[config.mk]
export PLATFORM = ihp-sg13g2
export DESIGN_NAME = bin2bcd_conv_flat
export DESIGN_NICKNAME = d
export VERILOG_FILES = /design/src/rtl/bin2bcd_conv_if.sv /design/src/rtl/bin2bcd_conv.sv /design/src/flat_wrapper.sv
export SDC_FILE = /design/constraint.sdc
export NUM_CORES = 1
export LEC_CHECK = 0
export ABC_CLOCK_PERIOD_IN_PS = 1120
export BUFFER_PORTS_ARGS = -buffer_cell sg13g2_buf_2
export CAP_MARGIN = 20
export CORE_ASPECT_RATIO = 1.5
export CORE_MARGIN = 20
export CORE_UTILIZATION = 45
export CTS_CLUSTER_DIAMETER = 30
export DETAILED_ROUTE_END_ITERATION = 12
export PLACE_DENSITY = 0.68
export SETUP_SLACK_MARGIN = 0.1
export SYNTH_ARGS = -nofsm -noshare
export SYNTH_HDL_FRONTEND = slang
export SYNTH_SLANG_ARGS = --single-unit
[constraint.sdc]
create_clock -name CLK -period 1.12 [get_ports CLK]
set_input_delay 0.224 -clock CLK [delete_from_list [all_inputs] [get_ports CLK]]
set_output_delay 0.224 -clock CLK [all_outputs]
set_load 0.005 [all_outputs]
[src/rtl/bin2bcd_conv_if.sv]
// Handshake and result bundle for bin2bcd_conv.
// Carries the SIGN output only when BIN2BCD_SIGNED_EN is defined.
interface bin2bcd_conv_if #(
  parameter int BIN_W  = 16,
  parameter int DIGITS = 5
);
  logic                  START;
  logic [BIN_W-1:0]      BIN;
  logic                  BUSY;
  logic                  DONE;
  logic [4*DIGITS-1:0]   BCD;
  logic                  OVF;
`ifdef BIN2BCD_SIGNED_EN
  logic                  SIGN;

  modport master (output START, BIN, input BUSY, DONE, BCD, OVF, SIGN);
  modport slave  (input START, BIN, output BUSY, DONE, BCD, OVF, SIGN);
`else
  modport master (output START, BIN, input BUSY, DONE, BCD, OVF);
  modport slave  (input START, BIN, output BUSY, DONE, BCD, OVF);
`endif
endinterface

[src/rtl/bin2bcd_conv.sv]
// Serial binary-to-BCD converter: one shift per clock through a chain of subtract-5 digit cells.
// Optional BIN2BCD_SIGNED_EN: two's-complement input, magnitude converted, SIGN output added.
//
// state    | meaning
// ---------+-------------------------------------------------
// ST_IDLE  | waiting for START, last result held
// ST_SHIFT | shifting operand into digit chain, BUSY high
// ST_DONE  | one-cycle DONE pulse; START here re-accepts
module bin2bcd_conv #(
  parameter  int BIN_W  = 16,
  parameter  int DIGITS = 5,
  localparam int CNT_W  = $clog2(BIN_W + 1)
) (
  input  logic              CLK,
  input  logic              INIT,
  bin2bcd_conv_if.slave     bus
);

  typedef enum logic [1:0] {
    ST_IDLE  = 2'd0,
    ST_SHIFT = 2'd1,
    ST_DONE  = 2'd2
  } state_t;

  localparam logic [CNT_W-1:0] CNT_LAST = CNT_W'(BIN_W - 1);

  state_t                state_q, state_nxt;
  logic                  accept;
  logic [BIN_W-1:0]      sreg_q;
  logic [CNT_W-1:0]      cnt_q;
  logic [4*DIGITS-1:0]   bcd_q, bcd_nxt;
  logic                  ovf_q;
  logic [DIGITS:0]       carry;
  logic [BIN_W-1:0]      load_val;

`ifdef BIN2BCD_SIGNED_EN
  logic                  sign_q;

  // -2^(BIN_W-1) negates to itself, which reads correctly as an unsigned magnitude
  assign load_val = bus.BIN[BIN_W-1] ? (~bus.BIN + BIN_W'(1)) : bus.BIN;
  assign bus.SIGN = sign_q;

  always_ff @(posedge CLK) begin
    if (INIT)
      sign_q <= 1'b0;
    else if (accept)
      sign_q <= bus.BIN[BIN_W-1];
  end
`else
  assign load_val = bus.BIN;
`endif

  always_ff @(posedge CLK) begin
    if (INIT)
      state_q <= ST_IDLE;
    else
      state_q <= state_nxt;
  end

  always_comb begin
    state_nxt = state_q;
    accept    = 1'b0;
    case (state_q)
      ST_IDLE: begin
        if (bus.START) begin
          accept    = 1'b1;
          state_nxt = ST_SHIFT;
        end
      end
      ST_SHIFT: begin
        if (cnt_q == CNT_LAST)
          state_nxt = ST_DONE;
      end
      ST_DONE: begin
        if (bus.START) begin
          accept    = 1'b1;
          state_nxt = ST_SHIFT;
        end else begin
          state_nxt = ST_IDLE;
        end
      end
      default: state_nxt = ST_IDLE;
    endcase
  end

  assign carry[0] = sreg_q[BIN_W-1];

  // Each cell doubles its digit and adds carry-in; a digit >= 5 would reach 10, so it carries out
  for (genvar g = 0; g < DIGITS; g++) begin : g_cell
    logic [3:0] q;
    logic [2:0] sub;
    logic       ge5;

    assign q        = bcd_q[4*g +: 4];
    assign ge5      = (q >= 4'd5);
    assign sub      = q[2:0] - 3'd5;
    assign carry[g+1] = ge5;
    assign bcd_nxt[4*g +: 4] = ge5 ? {sub, carry[g]} : {q[2:0], carry[g]};
  end

  always_ff @(posedge CLK) begin
    if (INIT) begin
      sreg_q <= '0;
      cnt_q  <= '0;
      bcd_q  <= '0;
      ovf_q  <= 1'b0;
    end else if (accept) begin
      sreg_q <= load_val;
      cnt_q  <= '0;
      bcd_q  <= '0;
      ovf_q  <= 1'b0;
    end else if (state_q == ST_SHIFT) begin
      sreg_q <= {sreg_q[BIN_W-2:0], 1'b0};
      cnt_q  <= cnt_q + CNT_W'(1);
      bcd_q  <= bcd_nxt;
      if (carry[DIGITS])
        ovf_q <= 1'b1;
    end
  end

  assign bus.BUSY = (state_q == ST_SHIFT);
  assign bus.DONE = (state_q == ST_DONE);
  assign bus.BCD  = bcd_q;
  assign bus.OVF  = ovf_q;

endmodule

[src/flat_wrapper.sv]
// flat-port wrapper written by rule: the top's interface ports become plain ports
module bin2bcd_conv_flat 
#(
  parameter  int BIN_W  = 16,
  parameter  int DIGITS = 5,
  localparam int CNT_W  = $clog2(BIN_W + 1)
)
  (CLK, INIT, bus_START, bus_BIN, bus_BUSY, bus_DONE, bus_BCD, bus_OVF);
  bin2bcd_conv_if #(.BIN_W(BIN_W), .DIGITS(DIGITS)) bus_i ();
  input  logic CLK;
  input  logic INIT;
  input wire logic [$bits(bus_i.START)-1:0] bus_START;
  input wire logic [$bits(bus_i.BIN)-1:0] bus_BIN;
  output wire logic [$bits(bus_i.BUSY)-1:0] bus_BUSY;
  output wire logic [$bits(bus_i.DONE)-1:0] bus_DONE;
  output wire logic [$bits(bus_i.BCD)-1:0] bus_BCD;
  output wire logic [$bits(bus_i.OVF)-1:0] bus_OVF;
  assign bus_i.START = bus_START;
  assign bus_i.BIN = bus_BIN;
  assign bus_BUSY = bus_i.BUSY;
  assign bus_DONE = bus_i.DONE;
  assign bus_BCD = bus_i.BCD;
  assign bus_OVF = bus_i.OVF;
  bin2bcd_conv #(.BIN_W(BIN_W), .DIGITS(DIGITS)) u_core (.CLK(CLK), .INIT(INIT), .bus(bus_i));
endmodule
[ihp-sg13g2_excerpts/config.mk]
# From ihp-sg13g2/config.mk (excerpt)
# The design's config.mk overrides what is set with ?=.
export DONT_USE_CELLS += \
sg13g2_lgcp_1 \
sg13g2_sighold \
sg13g2_slgcp_1 \
sg13g2_dfrbp_2
export CORE_MARGIN ?= 17.5
export PLACE_DENSITY ?= 0.65
export MIN_ROUTING_LAYER    ?= Metal2
export MAX_ROUTING_LAYER    ?= Metal5
[ihp-sg13g2_excerpts/tech.lef]
# From ihp-sg13g2/lef/sg13g2_tech.lef (excerpt)
LAYER Metal2
  TYPE ROUTING ;
  DIRECTION VERTICAL ;
  PITCH 0.48 ;
  WIDTH 0.20 ;
END Metal2
LAYER Metal3
  TYPE ROUTING ;
  DIRECTION HORIZONTAL ;
  PITCH 0.42 ;
  WIDTH 0.20 ;
END Metal3
LAYER Metal4
  TYPE ROUTING ;
  DIRECTION VERTICAL ;
  PITCH 0.48 ;
  WIDTH 0.20 ;
END Metal4
LAYER Metal5
  TYPE ROUTING ;
  DIRECTION HORIZONTAL ;
  PITCH 0.42 ;
  WIDTH 0.20 ;
END Metal5
# From ihp-sg13g2/lef/sg13g2_stdcell.lef (excerpt)
SITE CoreSite
  CLASS CORE ;
  SIZE 0.48 BY 3.78 ;
END CoreSite
[ihp-sg13g2_excerpts/setRC.tcl]
# From ihp-sg13g2/setRC.tcl (excerpt)
# kohm/um and pF/um, for estimates until the routed wires are extracted.
set_layer_rc -layer Metal2 -resistance 2.53519E-03 -capacitance 1.69121E-04
set_layer_rc -layer Metal3 -resistance 1.54329E-03 -capacitance 1.82832E-04
set_layer_rc -layer Metal4 -resistance 6.31424E-04 -capacitance 1.66454E-04
set_layer_rc -layer Metal5 -resistance 6.84051E-04 -capacitance 8.57431E-05
set_wire_rc -signal -resistance 2.07259E-03 -capacitance 1.73072E-04
set_wire_rc -clock -resistance 2.48603E-03 -capacitance 1.44812E-04
[ihp-sg13g2_excerpts/cells.lib]
/* Excerpt of the cell library that the flow read, with its values unchanged. Cells: for some kinds
   of gate, the type with the most instances after synthesis of the first run. Some cells of the
   worst setup path after layout of the first run are included. Some of that path's arcs have their
   delay table, with only the index points near the path's slews and loads. Of an arc's conditions,
   only those that set its delay on the path are kept. Further tables are examples, with their first
   few index points only. Other cells, attributes and tables are omitted. */
/* ihp-sg13g2/lib/sg13g2_stdcell_typ_1p20V_25C.lib */
library (sg13g2_stdcell_typ_1p20V_25C) {
  delay_model : table_lookup;
  capacitive_load_unit (1,pf);
  leakage_power_unit : "1pW";
  time_unit : "1ns";
  voltage_unit : "1V";
  input_threshold_pct_fall : 50;
  input_threshold_pct_rise : 50;
  nom_temperature : 25;
  nom_voltage : 1.2;
  output_threshold_pct_fall : 50;
  output_threshold_pct_rise : 50;
  slew_lower_threshold_pct_fall : 20;
  slew_lower_threshold_pct_rise : 20;
  slew_upper_threshold_pct_fall : 80;
  slew_upper_threshold_pct_rise : 80;
  operating_conditions (sg13g2_stdcell_typ_1p20V_25C) {
    process : 1;
    temperature : 25;
    voltage : 1.2;
  }
  lu_table_template (TIMING_DELAY_7x7ds1) {
    variable_1 : input_net_transition;
    variable_2 : total_output_net_capacitance;
  }
  power_lut_template (passive_POWER_7x1ds1) {
    variable_1 : input_transition_time;
  }
  cell (sg13g2_a21oi_1) {
    area : 9.072;
    cell_leakage_power : 114.477;
    pin (Y) {
      direction : "output";
      function : "!((A1*A2)+B1)";
    }
    pin (A1) {
      direction : "input";
      capacitance : 0.00301392;
    }
    pin (A2) {
      direction : "input";
      capacitance : 0.00304949;
    }
    pin (B1) {
      direction : "input";
      capacitance : 0.00287829;
    }
  }
  cell (sg13g2_a221oi_1) {
    area : 14.5152;
    pin (Y) {
      direction : "output";
      function : "!((A1*A2)+(B1*B2)+C1)";
      timing () {
        related_pin : "A2";
        timing_sense : negative_unate;
        timing_type : combinational;
        when : "(A1 * B1 * !B2 * !C1)";
        cell_rise (TIMING_DELAY_7x7ds1) {
          index_1 ("0.0186, 0.0966, 0.174");
          index_2 ("0.001, 0.0234, 0.039");
          values ( \
            "0.118621, 0.318279, 0.455509", \
            "0.148888, 0.349803, 0.48724", \
            "0.16945, 0.373222, 0.510878" \
          );
        }
      }
    }
    pin (A1) {
      direction : "input";
      capacitance : 0.00296655;
    }
    pin (A2) {
      direction : "input";
      capacitance : 0.00300247;
    }
    pin (B1) {
      direction : "input";
      capacitance : 0.00292453;
    }
    pin (B2) {
      direction : "input";
      capacitance : 0.00302059;
    }
    pin (C1) {
      direction : "input";
      capacitance : 0.0028559;
    }
  }
  cell (sg13g2_buf_1) {
    area : 7.2576;
    pin (X) {
      direction : "output";
      function : "A";
      timing () {
        related_pin : "A";
        timing_sense : positive_unate;
        timing_type : combinational;
        cell_fall (TIMING_DELAY_7x7ds1) {
          index_1 ("0.0186, 0.0966");
          index_2 ("0.001, 0.0234, 0.039");
          values ( \
            "0.0526983, 0.107891, 0.142774", \
            "0.0854813, 0.142136, 0.177085" \
          );
        }
      }
    }
    pin (A) {
      direction : "input";
      capacitance : 0.00226339;
    }
  }
  cell (sg13g2_buf_4) {
    area : 14.5152;
    pin (X) {
      direction : "output";
      function : "A";
      timing () {
        related_pin : "A";
        timing_sense : positive_unate;
        timing_type : combinational;
        cell_fall (TIMING_DELAY_7x7ds1) {
          index_1 ("0.0966, 0.174");
          index_2 ("0.001, 0.0936");
          values ( \
            "0.0998451, 0.165055", \
            "0.124525, 0.191821" \
          );
        }
      }
    }
    pin (A) {
      direction : "input";
      capacitance : 0.00370215;
    }
  }
  cell (sg13g2_buf_8) {
    area : 23.5872;
    pin (X) {
      direction : "output";
      function : "A";
      timing () {
        related_pin : "A";
        timing_sense : positive_unate;
        timing_type : combinational;
        cell_fall (TIMING_DELAY_7x7ds1) {
          index_1 ("0.0186, 0.0966");
          index_2 ("0.001, 0.1872, 0.312");
          values ( \
            "0.0630408, 0.128584, 0.164302", \
            "0.100198, 0.166951, 0.202729" \
          );
        }
      }
    }
    pin (A) {
      direction : "input";
      capacitance : 0.00856578;
    }
  }
  cell (sg13g2_dfrbpq_1) {
    area : 48.9888;
    cell_leakage_power : 510.516;
    pin (Q) {
      direction : "output";
      function : "IQ";
    }
    pin (CLK) {
      direction : "input";
      capacitance : 0.00276968;
      internal_power () {
        rise_power (passive_POWER_7x1ds1) {
          index_1 ("0.0186, 0.0966, 0.174");
          values ( \
            "0.0110468, 0.0106605, 0.0106869" \
          );
        }
      }
    }
    pin (D) {
      direction : "input";
      capacitance : 0.00141962;
    }
    pin (RESET_B) {
      direction : "input";
      capacitance : 0.00508666;
    }
    ff (IQ,IQN) {
      clear : "RESET_B'";
      clocked_on : "CLK";
      next_state : "D";
    }
  }
  cell (sg13g2_dfrbpq_2) {
    area : 50.8032;
    pin (Q) {
      direction : "output";
      function : "IQ";
      timing () {
        related_pin : "CLK";
        timing_sense : non_unate;
        timing_type : rising_edge;
        cell_fall (TIMING_DELAY_7x7ds1) {
          index_1 ("0.0186, 0.0966");
          index_2 ("0.001, 0.0468");
          values ( \
            "0.166796, 0.229169", \
            "0.204373, 0.266674" \
          );
        }
      }
    }
    pin (CLK) {
      direction : "input";
      capacitance : 0.00277906;
    }
    pin (D) {
      direction : "input";
      capacitance : 0.00142328;
    }
    pin (RESET_B) {
      direction : "input";
      capacitance : 0.00513072;
    }
    ff (IQ,IQN) {
      clear : "RESET_B'";
      clocked_on : "CLK";
      next_state : "D";
    }
  }
  cell (sg13g2_nand2_1) {
    area : 7.2576;
    cell_leakage_power : 81.2456;
    pin (Y) {
      direction : "output";
      function : "!(A*B)";
    }
    pin (A) {
      direction : "input";
      capacitance : 0.00288593;
    }
    pin (B) {
      direction : "input";
      capacitance : 0.00297812;
    }
  }
  cell (sg13g2_nand2b_2) {
    area : 14.5152;
    pin (Y) {
      direction : "output";
      function : "!(!A_N*B)";
      timing () {
        related_pin : "A_N";
        timing_sense : positive_unate;
        timing_type : combinational;
        cell_fall (TIMING_DELAY_7x7ds1) {
          index_1 ("0.0186, 0.0966, 0.174");
          index_2 ("0.001, 0.0468");
          values ( \
            "0.0842136, 0.188233", \
            "0.122387, 0.226631", \
            "0.148539, 0.254066" \
          );
        }
      }
    }
    pin (A_N) {
      direction : "input";
      capacitance : 0.00219968;
    }
    pin (B) {
      direction : "input";
      capacitance : 0.00561566;
    }
  }
  cell (sg13g2_nor2_1) {
    area : 7.2576;
    cell_leakage_power : 82.9235;
    pin (Y) {
      direction : "output";
      function : "!(A+B)";
      timing () {
        related_pin : "B";
        timing_sense : negative_unate;
        timing_type : combinational;
        cell_fall (TIMING_DELAY_7x7ds1) {
          index_1 ("0.0186, 0.0966, 0.174");
          index_2 ("0.001, 0.0234");
          values ( \
            "0.0219387, 0.0737406", \
            "0.0431965, 0.119781", \
            "0.0545436, 0.154157" \
          );
        }
      }
    }
    pin (A) {
      direction : "input";
      capacitance : 0.00304068;
    }
    pin (B) {
      direction : "input";
      capacitance : 0.00291906;
    }
  }
  cell (sg13g2_o21ai_1) {
    area : 9.072;
    cell_leakage_power : 126.64;
    pin (Y) {
      direction : "output";
      function : "!((A1+A2)*B1)";
    }
    pin (A1) {
      direction : "input";
      capacitance : 0.00337155;
    }
    pin (A2) {
      direction : "input";
      capacitance : 0.0033406;
    }
    pin (B1) {
      direction : "input";
      capacitance : 0.00320963;
    }
  }
}
The excerpt's cells in the synthesized netlist of the first run.
Instances and area: nor2_1 (count 66, area 479.0 um2); dfrbpq_1 (count 44, area 2155.5 um2); a21oi_1 (count 17, area 154.2 um2); nand2_1 (count 13, area 94.3 um2); o21ai_1 (count 12, area 108.9 um2); a221oi_1 (count 11, area 159.7 um2); buf_8 (count 7, area 165.1 um2); buf_4 (count 4, area 58.1 um2); nand2b_2 (count 2, area 29.0 um2); buf_1 (count 1, area 7.3 um2); other types (17) (count 77, area 858.2 um2); all cells (count 254, area 4269.3 um2).

Slew, load and delay along the final worst setup path of the first run. Loads are pin plus wire capacitance. Wire resistance can move a delay away from a plain table lookup.

Path kind: reg-to-reg. Launch clock arrival: 0.2306 ns.

Arc by arc: dfrbpq_2 (arc CLK -> Q, edge in and out rise -> fall, input wire delay 0.0000 ns, input slew 0.0459 ns, fanout 2, load capacitance 0.0082 pF, arc delay 0.1897 ns); nand2b_2 (arc A_N -> Y, edge in and out fall -> fall, input wire delay 0.0001 ns, input slew 0.0268 ns, fanout 2, load capacitance 0.0280 pF, arc delay 0.1492 ns); buf_4 (arc A -> X, edge in and out fall -> fall, input wire delay 0.0002 ns, input slew 0.0970 ns, fanout 7, load capacitance 0.0342 pF, arc delay 0.1233 ns); buf_8 (arc A -> X, edge in and out fall -> fall, input wire delay 0.0000 ns, input slew 0.0414 ns, fanout 8, load capacitance 0.0373 pF, arc delay 0.0866 ns); buf_1 (arc A -> X, edge in and out fall -> fall, input wire delay 0.0002 ns, input slew 0.0292 ns, fanout 4, load capacitance 0.0157 pF, arc delay 0.0934 ns); a221oi_1 (arc A2 -> Y, edge in and out fall -> rise, input wire delay 0.0001 ns, input slew 0.0570 ns, fanout 1, load capacitance 0.0060 pF, arc delay 0.1787 ns); nor2_1 (arc B -> Y, edge in and out rise -> fall, input wire delay 0.0001 ns, input slew 0.1428 ns, fanout 1, load capacitance 0.0020 pF, arc delay 0.0538 ns).

Arrival: 1.1060 ns. Required time: 1.2338 ns. Setup slack: 0.1278 ns.

==> results of run 1 <==
## cells by family (layout without fill, tap and decap cells)
family	Yosys count	in the layout	share of synthesized area (%)
flops	44	44	50.5
compound gates	40	40	9.90
simple gates	138	138	30.0
other cells	1	44	0.170
xor+xnor	5	5	1.70
buf+inv	26	98	7.73
## layout make-up
type                       instances  share of cell area (%)
tie                               44                    6.09
clock inverter                     4                   0.415
sequential                        44                    41.2
timing repair buffer              74                    14.4
multi-input combinational        183                    34.0
inverter                          11                    1.38
clock buffer                       9                    2.49
## layout by cell type (no fill, tap or decap), types with 9 or more instances in the layout
master,synthesis,final
sg13g2_nor2_1,66,66
sg13g2_buf_2,3,47
sg13g2_buf_1,1,19
sg13g2_nor3_1,12,12
sg13g2_nor4_2,9,9
sg13g2_inv_1,10,14
sg13g2_tiehi,1,44
sg13g2_dfrbpq_1,44,42
sg13g2_a221oi_1,11,11
sg13g2_buf_4,4,11
sg13g2_nand2_1,13,13
sg13g2_o21ai_1,12,12
sg13g2_nor2_2,9,9
sg13g2_a21oi_1,17,17
## synth_stat cells
| library cell | instances | area (µm²) |
|---|---|---|
| sg13g2_nor2_1 | 66 | 479 |
| sg13g2_dfrbpq_1 | 44 | 2160 |
| sg13g2_a21oi_1 | 17 | 154 |
| sg13g2_nand2_1 | 13 | 94.3 |
| sg13g2_nor3_1 | 12 | 109 |
| sg13g2_o21ai_1 | 12 | 109 |
| sg13g2_a221oi_1 | 11 | 160 |
| sg13g2_inv_1 | 10 | 54.4 |
| sg13g2_nor2_2 | 9 | 98.0 |
| sg13g2_nor4_2 | 9 | 196 |
| sg13g2_buf_8 | 7 | 165 |
| sg13g2_and2_1 | 6 | 54.4 |
| sg13g2_nand3_1 | 6 | 54.4 |
| sg13g2_nor4_1 | 6 | 65.3 |
| sg13g2_buf_4 | 4 | 58.1 |
| sg13g2_nand3b_1 | 4 | 50.8 |
| sg13g2_buf_2 | 3 | 27.2 |
| sg13g2_xor2_1 | 3 | 43.5 |
| sg13g2_nand2b_2 | 2 | 29.0 |
| sg13g2_nand4_1 | 2 | 21.8 |
| sg13g2_xnor2_1 | 2 | 29.0 |
| sg13g2_buf_1 | 1 | 7.26 |
| sg13g2_inv_8 | 1 | 18.1 |
| sg13g2_nand2_2 | 1 | 10.9 |
| sg13g2_nand2b_1 | 1 | 9.07 |
| sg13g2_nor2b_1 | 1 | 9.07 |
| sg13g2_tiehi | 1 | 7.26 |
## power breakdown
group / switching, W / total (W) / internal [W]
registers: 0.0000425 / 0.00226 / 0.00222
clock network: 0.000351 / 0.000658 / 0.000306
logic: 0.000194 / 0.000359 / 0.000165
total: 0.000588 / 0.00328 / 0.00269
## timing repair
item | CTS | global route
setup buffers | 5 | 4
pin swaps | 0 | 1
setup endpoints to repair | 5 | 29
gates resized for setup | 5 | 12
## routing by layer
metal	track usage, %	vias to the layer above	part of all wire (%)
Metal1	-	1095	-
Metal2	16.2	847	59
Metal3	7.73	37	39
Metal4	0	2	2.5
Metal5	0	-	0.16
## flip-flops by register name (all words and copies together), names as in the netlist
register	count
u_core.sreg_q	16
u_core.bus.OVF	1
u_core.bus.BCD	20
u_core.cnt_q	5
u_core.state_q	2
## through the flow
stage	instance area [µm²]	hold WS, ps	total power (W)
floorplan	4580	269	0.00253
global placement	4910	275	0.00260
detailed placement	4910	284	0.00261
CTS	5130	171	0.00328
global route	5250	159	0.00340
finish	5250	177	0.00328
## worst register-to-register path, delay by kind of cell (launching register included)
family | cells | stage delay, ps
AOI/OAI and AO/OA | 1 | 180
buffers and inverters | 3 | 300
DFF | 1 | 190
and+or+nand+nor | 2 | 200
## worst max path at each step
| stage | start | end | slack [ps] | depth (start not counted) |
|---|---|---|---|---|
| floorplan | u_core.state_q[0]$_SDFFE_PP0P_ | u_core.sreg_q[15]$_SDFFE_PP0P_ | 270 | 6 |
| global placement | bus_START | u_core.sreg_q[5]$_SDFFE_PP0P_ | 60 | 6 |
| detailed placement | bus_START | u_core.sreg_q[6]$_SDFFE_PP0P_ | 80 | 6 |
| CTS | u_core.state_q[1]$_SDFFE_PP0P_ | u_core.bus.BCD[5]$_SDFFE_PP0P_ | 100 | 6 |
| global route | u_core.state_q[1]$_SDFFE_PP0P_ | u_core.bus.BCD[5]$_SDFFE_PP0P_ | 70 | 6 |
| finish | u_core.state_q[1]$_SDFFE_PP0P_ | u_core.bus.BCD[5]$_SDFFE_PP0P_ | 130 | 6 |
==> flow_summary_export.csv, run 1 <==
group,metric,value,unit
run_status,status,"finished, final reports clean",
yosys,syn_avg_cell_area,16.8,µm²
worst_setup_path,path_max_fanout,8,
cells_and_area,finish.net_count,386,
die,dieHeight,159,µm
clock_tree,path_clk_slew,50,ps
run,drv.max_cap_violation_count,0,
clock_tree,worstSkewPairLatency,230,ps
min_path,min-delay-start,"bus_BIN[1]",
min_path,min_to,"u_core.sreg_q[1]$_SDFFE_PP0P_",
yosys,postSynthRegisterBits,44,
clock_tree,post_cts_hold_buffer_count,0,
yosys,ys.warnings.count,1,
global_route,grt_antenna_before_repair,0,
global_route,aggregate_global_route_resource_usage,5.73,%
worst_setup_path,timing.reg2reg.setup_slack,130,ps
worst_setup_path,critPathMaxStageDelay,190,ps
cells_and_area,combined_area_of_the_multi_input_logic_cells,1790,µm²
clock_tree,clockBufferDepth,2,
detailed_routing,route.layer.metal2.wl,4.49,mm
worst_setup_path,cp_slowest_cell,"sg13g2_dfrbpq_2",
cells_and_area,layout.filler_cells,527,
die,ioPinCount,42,
sta,max_fanout_violation_count,0,
clock_tree,clock_sinks,44,
min_path,worst_hold_path.num_cells,3,
worst_setup_path,worstPathArrival,1110,ps
detailed_routing,drtPass1Iterations,4,
sta,final_slew_viol_count,0,
power_and_ir_drop,power_leakage,252,nW
placement,hpwl,5.88,mm
sta,final-setup-viol-count,0,
sta,post-route-worst-setup-slack,128,ps
placement,gp_routability_congestion,0.507,
sta,worst_pin_slew,189,ps
global_route,grt_pass1_vias,1981,
power_and_ir_drop,power_density,625,nW/µm²
detailed_routing,drt-wirelength-per-cell,20.8,µm
global_route,grt_remaining_overflow,0,
die,floorplan.core_area,8980,µm²
worst_setup_path,critical_path.endpoint_type,"register",
cells_and_area,synthToLayoutAreaGrowth,22.9,%
global_route,grt_start_max_net_pins,9,
placement,dp_cells,347,
detailed_routing,postRouteAntennaNets,0,
detailed_routing,metal4RoutedLength,188,µm
cells_and_area,drive_above_1_share,24.4,%
yosys,postSynthCellCount,254,
worst_setup_path,combined_buffer_and_inverter_count_along_the_critical_path,3,
detailed_routing,total_length_of_routed_metal3_wires,2.98,mm
clock_tree,cts_made_buffers,9,
worst_setup_path,worstPathCellList,"nand2b_2 > buf_4 > buf_8 > buf_1 > a221oi_1 > nor2_1",
cells_and_area,fin_cells,369,
yosys,synth.distinct_cells,27,
worst_setup_path,reg2reg_to,"u_core.bus.BCD[5]$_SDFFE_PP0P_",
yosys,mappedNetlistArea,4270,µm²
sta,fin_crit,992,ps
placement,pre_cts_ws,79.3,ps
cells_and_area,area.sequential,2160,µm²
worst_setup_path,path_delay_family,"buffers and inverters",
clock_tree,clock_tree_from_tritoncts,"built",
detailed_routing,postRouteWirelength,7.67,mm
clock_tree,h-tree-depth,3,
detailed_routing,num_vias,1981,
cells_and_area,diodes,0,
yosys,sequential_fraction_of_the_synthesis_area,50.5,%
sta,timing.fmax,1.01,GHz
die,initial_core_util,47.5,%
placement,port_buffers,41,
worst_setup_path,critical_path.reg2reg.startpoint,"u_core.state_q[1]$_SDFFE_PP0P_",
die,rows,30,
sta,final.setup_skew,6.62,ps
detailed_routing,dr.first_iter.drc_count,78,
sta,final-hold-violation-count,0,
cells_and_area,fin_util,58.4,%
die,design.die.area,19000,µm²
sta,layout_worst_path_cycle_share,88.6,%
worst_setup_path,startpoint_type,"register",
sta,finalSetupTns,0,ps
min_path,holdCritPathClass,"in -> reg",
worst_setup_path,critical_path_class,"reg -> reg",
die,taps,0,
die,die_width,120,µm
sta,max-slew-margin-rel,92.5,%
sta,rsz_0062_raised_after_global_routing,"true",
detailed_routing,drcViolationCount,0,
worst_setup_path,critical_path_required,1230,ps
global_route,grt_pass1_wl,12.0,mm
detailed_routing,detail_route.vias_per_cell,5.37,
clock_tree,clock_root_buffer,"sg13g2_buf_4",
power_and_ir_drop,peakVddDrop,5.09,mV
worst_setup_path,worst_r2r_path_depth,6,
Power figures use the tool's default switching activity.
==> run 2: changes to the inputs <==
BUFFER_PORTS_ARGS = default   (was -buffer_cell sg13g2_buf_2)
DONT_BUFFER_PORTS = 1   (was default)
PLACE_DENSITY = 0.63   (was 0.68)
==> run 2 against run 1 <==
Non-clock buffer count decreased by 45; register-to-register slack improved by 40 ps; clock-buffer cell count unchanged; flip-flop and latch count unchanged; combinational power decreased by 15%; worst setup slack improved by 13 ps; clock skew decreased by 3.0 ps; first-iteration DRC count decreased by 19%; largest cell class unchanged; maximum frequency increased by 1.3%; clock power decreased by 0.6%; via count decreased by 8.9%.
==> flow_summary_export.csv, run 2 (synthesis gave the netlist of run 1 again) <==
group,metric,value,unit
run_status,status,"finished, final reports clean",
detailed_routing,drt-wirelength-per-cell,22.9,µm
detailed_routing,detail_route.vias_per_cell,5.57,
worst_setup_path,critPathMaxStageDelay,180,ps
clock_tree,clock_sinks,44,
global_route,grt_pass1_vias,1790,
min_path,min-delay-start,"INIT",
run,drv.max_cap_violation_count,0,
global_route,grt_start_max_net_pins,20,
detailed_routing,dr.first_iter.drc_count,63,
worst_setup_path,worstPathArrival,760,ps
detailed_routing,metal4RoutedLength,79,µm
sta,final_slew_viol_count,0,
die,ioPinCount,42,
worst_setup_path,worst_r2r_path_depth,6,
clock_tree,clock_root_buffer,"sg13g2_buf_4",
die,rows,30,
power_and_ir_drop,share_clk_of_total_power,20.2,%
sta,fin_crit,979,ps
cells_and_area,finish.net_count,341,
detailed_routing,num_vias,1804,
placement,gp_routability_congestion,0.494,
detailed_routing,postRouteWirelength,7.41,mm
power_and_ir_drop,pwr-share-seq,70.3,%
worst_setup_path,combined_buffer_and_inverter_count_along_the_critical_path,3,
power_and_ir_drop,power.switching,0.000570,W
worst_setup_path,cp_slowest_cell,"sg13g2_dfrbpq_1",
detailed_routing,top_signal_layer_used,"Metal4",
worst_setup_path,path_delay_family,"flip-flops",
cells_and_area,largest_register_ff_count,20,
worst_setup_path,critical_path.reg2reg.startpoint,"u_core.state_q[1]$_SDFFE_PP0P_",
power_and_ir_drop,power_density,669,nW/µm²
global_route,aggregate_global_route_resource_usage,5.52,%
sta,final-setup-viol-count,0,
min_path,min_to,"u_core.sreg_q[5]$_SDFFE_PP0P_",
worst_setup_path,timing.reg2reg.setup_slack,170,ps
min_path,holdCritPathClass,"in -> reg",
detailed_routing,total_length_of_routed_metal3_wires,2.83,mm
cells_and_area,drive_above_1_share,13.0,%
worst_setup_path,crit_top_cell,"sg13g2_buf_16",
die,die_width,120,µm
cells_and_area,layout_commonest_cell,"sg13g2_nor2_1",
cells_and_area,diodes,0,
clock_tree,h-tree-depth,3,
die,taps,0,
global_route,grt_antenna_before_repair,0,
sta,max_fanout_violation_count,0,
die,dieHeight,159,µm
die,initial_core_util,47.5,%
power_and_ir_drop,power_leakage,276,nW
placement,hpwl,5.68,mm
sta,layout_worst_path_cycle_share,87.4,%
power_and_ir_drop,power.internal,0.00266,W
worst_setup_path,critical_path_class,"reg -> out",
worst_setup_path,critical_path_required,900,ps
global_route,grt_pass1_wl,11.5,mm
detailed_routing,drcViolationCount,0,
clock_tree,clock_tree_from_tritoncts,"built",
sta,final-hold-violation-count,0,
die,design.die.area,19000,µm²
sta,worst_pin_slew,190,ps
sta,final.setup_skew,3.59,ps
die,floorplan.core_area,8980,µm²
detailed_routing,postRouteAntennaNets,0,
cells_and_area,synthToLayoutAreaGrowth,13.1,%
worst_setup_path,path_max_fanout,5,
clock_tree,clockBufferDepth,2,
cells_and_area,commonest_cells_after_routing_fill_and_taps_aside,"66 x sg13g2_nor2_1, 44 x sg13g2_tiehi, 43 x sg13g2_dfrbpq_1",
clock_tree,cts_made_buffers,9,
global_route,grt_remaining_overflow,0,
clock_tree,path_clk_slew,40,ps
sta,rsz_0062_raised_after_global_routing,"true",
sta,max-slew-margin-rel,92.4,%
sta,finalSetupTns,0,ps
worst_setup_path,critical_path.endpoint_type,"output port",
worst_setup_path,reg2reg_to,"u_core.sreg_q[9]$_SDFFE_PP0P_",
min_path,worst_hold_path.num_cells,1,
sta,final.hold.worst_slack,46.5,ps
power_and_ir_drop,combinationalPowerShare,9.5,%
clock_tree,worstSkewPairLatency,230,ps
detailed_routing,route.layer.metal2.wl,4.50,mm
worst_setup_path,startpoint_type,"register",
detailed_routing,drtPass1Iterations,4,
placement,port_buffers,0,
power_and_ir_drop,swShare,17.7,%
sta,timing.fmax,1.02,GHz
worst_setup_path,worstPathCellList,"nand2b_2 > inv_8 > buf_16 > buf_16",
power_and_ir_drop,peakVddDrop,5.11,mV
clock_tree,post_cts_hold_buffer_count,0,
## run 2: metrics by stage
| stage | worst slack [ps] | total power [W] | instance area (µm²) | util (%) | std cells |
|---|---|---|---|---|---|
| 2_1_floorplan | 267 | 0.00253 | 4580 | - | 297 |
| 3_3_place_gp | 181 | 0.00255 | 4490 | 50.0 | 303 |
| 3_5_place_dp | 154 | 0.00256 | 4490 | 50.0 | 303 |
| 4_1_cts | 90.1 | 0.00322 | 4680 | 52.1 | 317 |
| 5_1_grt | 82.7 | 0.00335 | 4830 | 53.8 | 324 |
| 6_report | 141 | 0.00323 | 4830 | 53.8 | 324 |
## run 2: cell type report
| cell class | instances | area, µm² |
|---|---|---|
| Tie cell | 44 | 319 |
| Fill cell | 518 | 4150 |
| Clock buffer | 9 | 131 |
| Sequential cell | 44 | 2160 |
| Clock inverter | 4 | 21.8 |
| Inverter | 11 | 72.6 |
| Timing Repair Buffer | 29 | 339 |
| Multi-Input combinational cell | 183 | 1790 |
## run 2: metal layers
layer   GRT usage, %  vias up
Metal4             0        0
Metal1             -      999
Metal5             0        -
Metal2          16.0      790
Metal3          7.13       15
## run 2: timing repair
action | CTS | global route
endpoints found under the setup margin | 1 | 20
gates resized for setup | 5 | 11
pin swaps | 0 | 1
setup buffers | 1 | 7
## run 2: power groups by stage
stage | clock network (W) | registers [W] | logic, W
4_1_cts | 0.000677 | 0.00227 | 0.000270
3_5_place_dp | 0 | 0.00230 | 0.000258
5_1_grt | 0.000730 | 0.00228 | 0.000340
6_report | 0.000654 | 0.00227 | 0.000306
2_1_floorplan | 0 | 0.00228 | 0.000249
3_3_place_gp | 0 | 0.00230 | 0.000252
## run 2: worst max path at each step
| stage | startpoint | endpoint | cells past startpoint | slack, ps |
|---|---|---|---|---|
| after global placement | u_core.state_q[1]$_SDFFE_PP0P_ | u_core.cnt_q[3]$_SDFFE_PP0P_ | 6 | 180 |
| after detailed placement | u_core.state_q[1]$_SDFFE_PP0P_ | u_core.cnt_q[3]$_SDFFE_PP0P_ | 6 | 150 |
| after CTS | u_core.state_q[1]$_SDFFE_PP0P_ | u_core.sreg_q[5]$_SDFFE_PP0P_ | 6 | 90 |
| final | u_core.state_q[1]$_SDFFE_PP0P_ | bus_BUSY | 4 | 140 |
| after floorplan | u_core.state_q[0]$_SDFFE_PP0P_ | u_core.sreg_q[15]$_SDFFE_PP0P_ | 6 | 270 |
| after global routing | u_core.state_q[1]$_SDFFE_PP0P_ | bus_BUSY | 4 | 80 |
## run 2: worst register-to-register path: stages, from the launching register on
cell and delay, ps:
sg13g2_dfrbpq_1 180, sg13g2_nand2b_2 160, sg13g2_buf_8 110, sg13g2_nand2_2 70
sg13g2_buf_2 150, sg13g2_nor2_2 50, sg13g2_nor4_2 90
==> run 3: changes to the inputs <==
MAX_ROUTING_LAYER = Metal4   (was default)
REMOVE_ABC_BUFFERS = 1   (was default)
==> run 3 against run 2 <==
Clock skew is 2.3 ps higher; clock power hardly changed; critical path type unchanged; largest power group unchanged; final cell count is 2.8% lower; sequential share of layout area is 1.6 points higher.
==> flow_summary_export.csv, run 3 (synthesis gave the netlist of run 1 again) <==
group,metric,value,unit
power_and_ir_drop,power_density,684,nW/µm²
clock_tree,clock_sinks,44,
die,rows,30,
sta,final-hold-violation-count,0,
worst_setup_path,worst_r2r_path_depth,5,
sta,finalSetupTns,0,ps
worst_setup_path,startpoint,"u_core.state_q[1]$_SDFFE_PP0P_",
worst_setup_path,critical_path.endpoint_type,"output port",
die,ioPinCount,42,
detailed_routing,drt-wirelength-per-cell,22.1,µm
detailed_routing,postRouteWirelength,6.95,mm
cells_and_area,largest_register_ff_count,20,
sta,final.setup_skew,5.88,ps
detailed_routing,postRouteAntennaNets,0,
cells_and_area,synthToLayoutAreaGrowth,9.18,%
worst_setup_path,path_max_fanout,8,
worst_setup_path,startpoint_type,"register",
worst_setup_path,cp_slowest_cell,"sg13g2_dfrbpq_1",
clock_tree,cts_resized,0,
worst_setup_path,critical_path.reg2reg.startpoint,"u_core.state_q[1]$_SDFFE_PP0P_",
placement,gp_routability_congestion,0.617,
clock_tree,clock_root_buffer,"sg13g2_buf_4",
die,initial_core_util,47.5,%
detailed_routing,num_vias,1791,
run_status,status,"finished, final reports clean",
clock_tree,worstSkewPairLatency,230,ps
clock_tree,post-cts-setup-buffer-count,0,
die,die_width,120,µm
worst_setup_path,critical_path_required,900,ps
sta,timing.fmax,1.04,GHz
cells_and_area,layout_commonest_cell,"sg13g2_nor2_1",
clock_tree,path_clk_slew,40,ps
sta,post-route-worst-setup-slack,161,ps
cells_and_area,diodes,0,
min_path,worst_hold_path.num_cells,1,
die,dieHeight,159,µm
power_and_ir_drop,peakVddDrop,3.48,mV
worst_setup_path,timing.reg2reg.setup_slack,170,ps
sta,fin_crit,959,ps
cells_and_area,drive_above_1_share,13.7,%
die,floorplan.core_area,8980,µm²
clock_tree,h-tree-depth,3,
detailed_routing,detail_route.vias_per_cell,5.69,
worst_setup_path,critPathMaxStageDelay,180,ps
sta,rsz_0062_raised_after_global_routing,"true",
placement,hpwl,5.31,mm
clock_tree,post_cts_hold_buffer_count,0,
global_route,grt_start_max_net_pins,20,
global_route,grt_pass1_vias,1761,
placement,dp_cells,302,
sta,final-setup-viol-count,0,
worst_setup_path,worstPathArrival,740,ps
worst_setup_path,critical_path_class,"reg -> out",
global_route,grt_remaining_overflow,0,
die,design.die.area,19000,µm²
power_and_ir_drop,power_leakage,283,nW
global_route,aggregate_global_route_resource_usage,7.19,%
detailed_routing,drcViolationCount,0,
min_path,holdCritPathClass,"in -> reg",
cells_and_area,fin_cells,315,
clock_tree,cts_made_buffers,9,
cells_and_area,commonest_cells_after_routing_fill_and_taps_aside,"66 x sg13g2_nor2_1, 44 x sg13g2_tiehi, 43 x sg13g2_dfrbpq_1",
detailed_routing,dr.first_iter.drc_count,67,
placement,port_buffers,0,
run,drv.max_cap_violation_count,0,
detailed_routing,drtPass1Iterations,4,
worst_setup_path,reg2reg_to,"u_core.bus.BCD[1]$_SDFFE_PP0P_",
placement,pre_cts_ws,116,ps
power_and_ir_drop,finalPower,0.00319,W
die,taps,0,
sta,max_fanout_violation_count,0,
sta,worst_pin_slew,175,ps
clock_tree,clockBufferDepth,2,
sta,layout_worst_path_cycle_share,85.6,%
worst_setup_path,worstPathCellList,"nand2b_2 > inv_8 > buf_8",
global_route,grt_antenna_before_repair,0,
worst_setup_path,endpoint,"bus_BUSY",
sta,max-slew-margin-rel,93.0,%
clock_tree,clock_tree_from_tritoncts,"built",
global_route,grt_pass1_wl,11.1,mm
cells_and_area,finish.net_count,332,
sta,final_slew_viol_count,0,
[run 3: power breakdown]
part	switching, W	internal (W)
Sequential	0.0000471	0.00222
Clock	0.000351	0.000306
Combinational	0.000161	0.0000997
Total	0.000559	0.00263
[run 3: per-layer routing]
metal	up-vias	track usage, %	wire [µm]
Metal5	-	-	0
Metal4	0	0	189
Metal3	28	8.09	3030
Metal2	780	13.2	3730
Metal1	983	-	-
[run 3: final cells by class]
class / count / area (µm²)
sequential: 44 / 2160
fill: 531 / 4320
clock buffer: 9 / 131
inverter: 11 / 72.6
multi-input combinational: 183 / 1780
tie: 44 / 319
timing repair buffer: 20 / 178
clock inverter: 4 / 21.8
[run 3: how the worst min path moves through the flow]
| stage | from | to | slack [ps] |
|---|---|---|---|
| after detailed placement | u_core.sreg_q[15]$_SDFFE_PP0P_ | u_core.bus.BCD[0]$_SDFFE_PP0P_ | 290 |
| after global placement | u_core.sreg_q[15]$_SDFFE_PP0P_ | u_core.bus.BCD[0]$_SDFFE_PP0P_ | 280 |
| final | INIT | u_core.sreg_q[14]$_SDFFE_PP0P_ | 50 |
| after floorplan | u_core.bus.OVF$_SDFFE_PP0P_ | u_core.bus.OVF$_SDFFE_PP0P_ | 270 |
| after CTS | INIT | u_core.sreg_q[11]$_SDFFE_PP0P_ | 50 |
| after global routing | INIT | u_core.sreg_q[12]$_SDFFE_PP0P_ | 30 |
[run 3: through the flow]
stage	hold slack, ps	area [µm²]	utilization, %
after global routing	27.1	4660	51.9
final	50.7	4660	51.9
after detailed placement	294	4480	49.9
after CTS	48.7	4630	51.6
after floorplan	269	4320	-
after global placement	283	4480	49.9
[run 3: critical path: cells and delay by family, from the launching register on]
kind,cells,cell delay [ps]
simple gates,1,180
buf+inv,2,140
flops,1,180
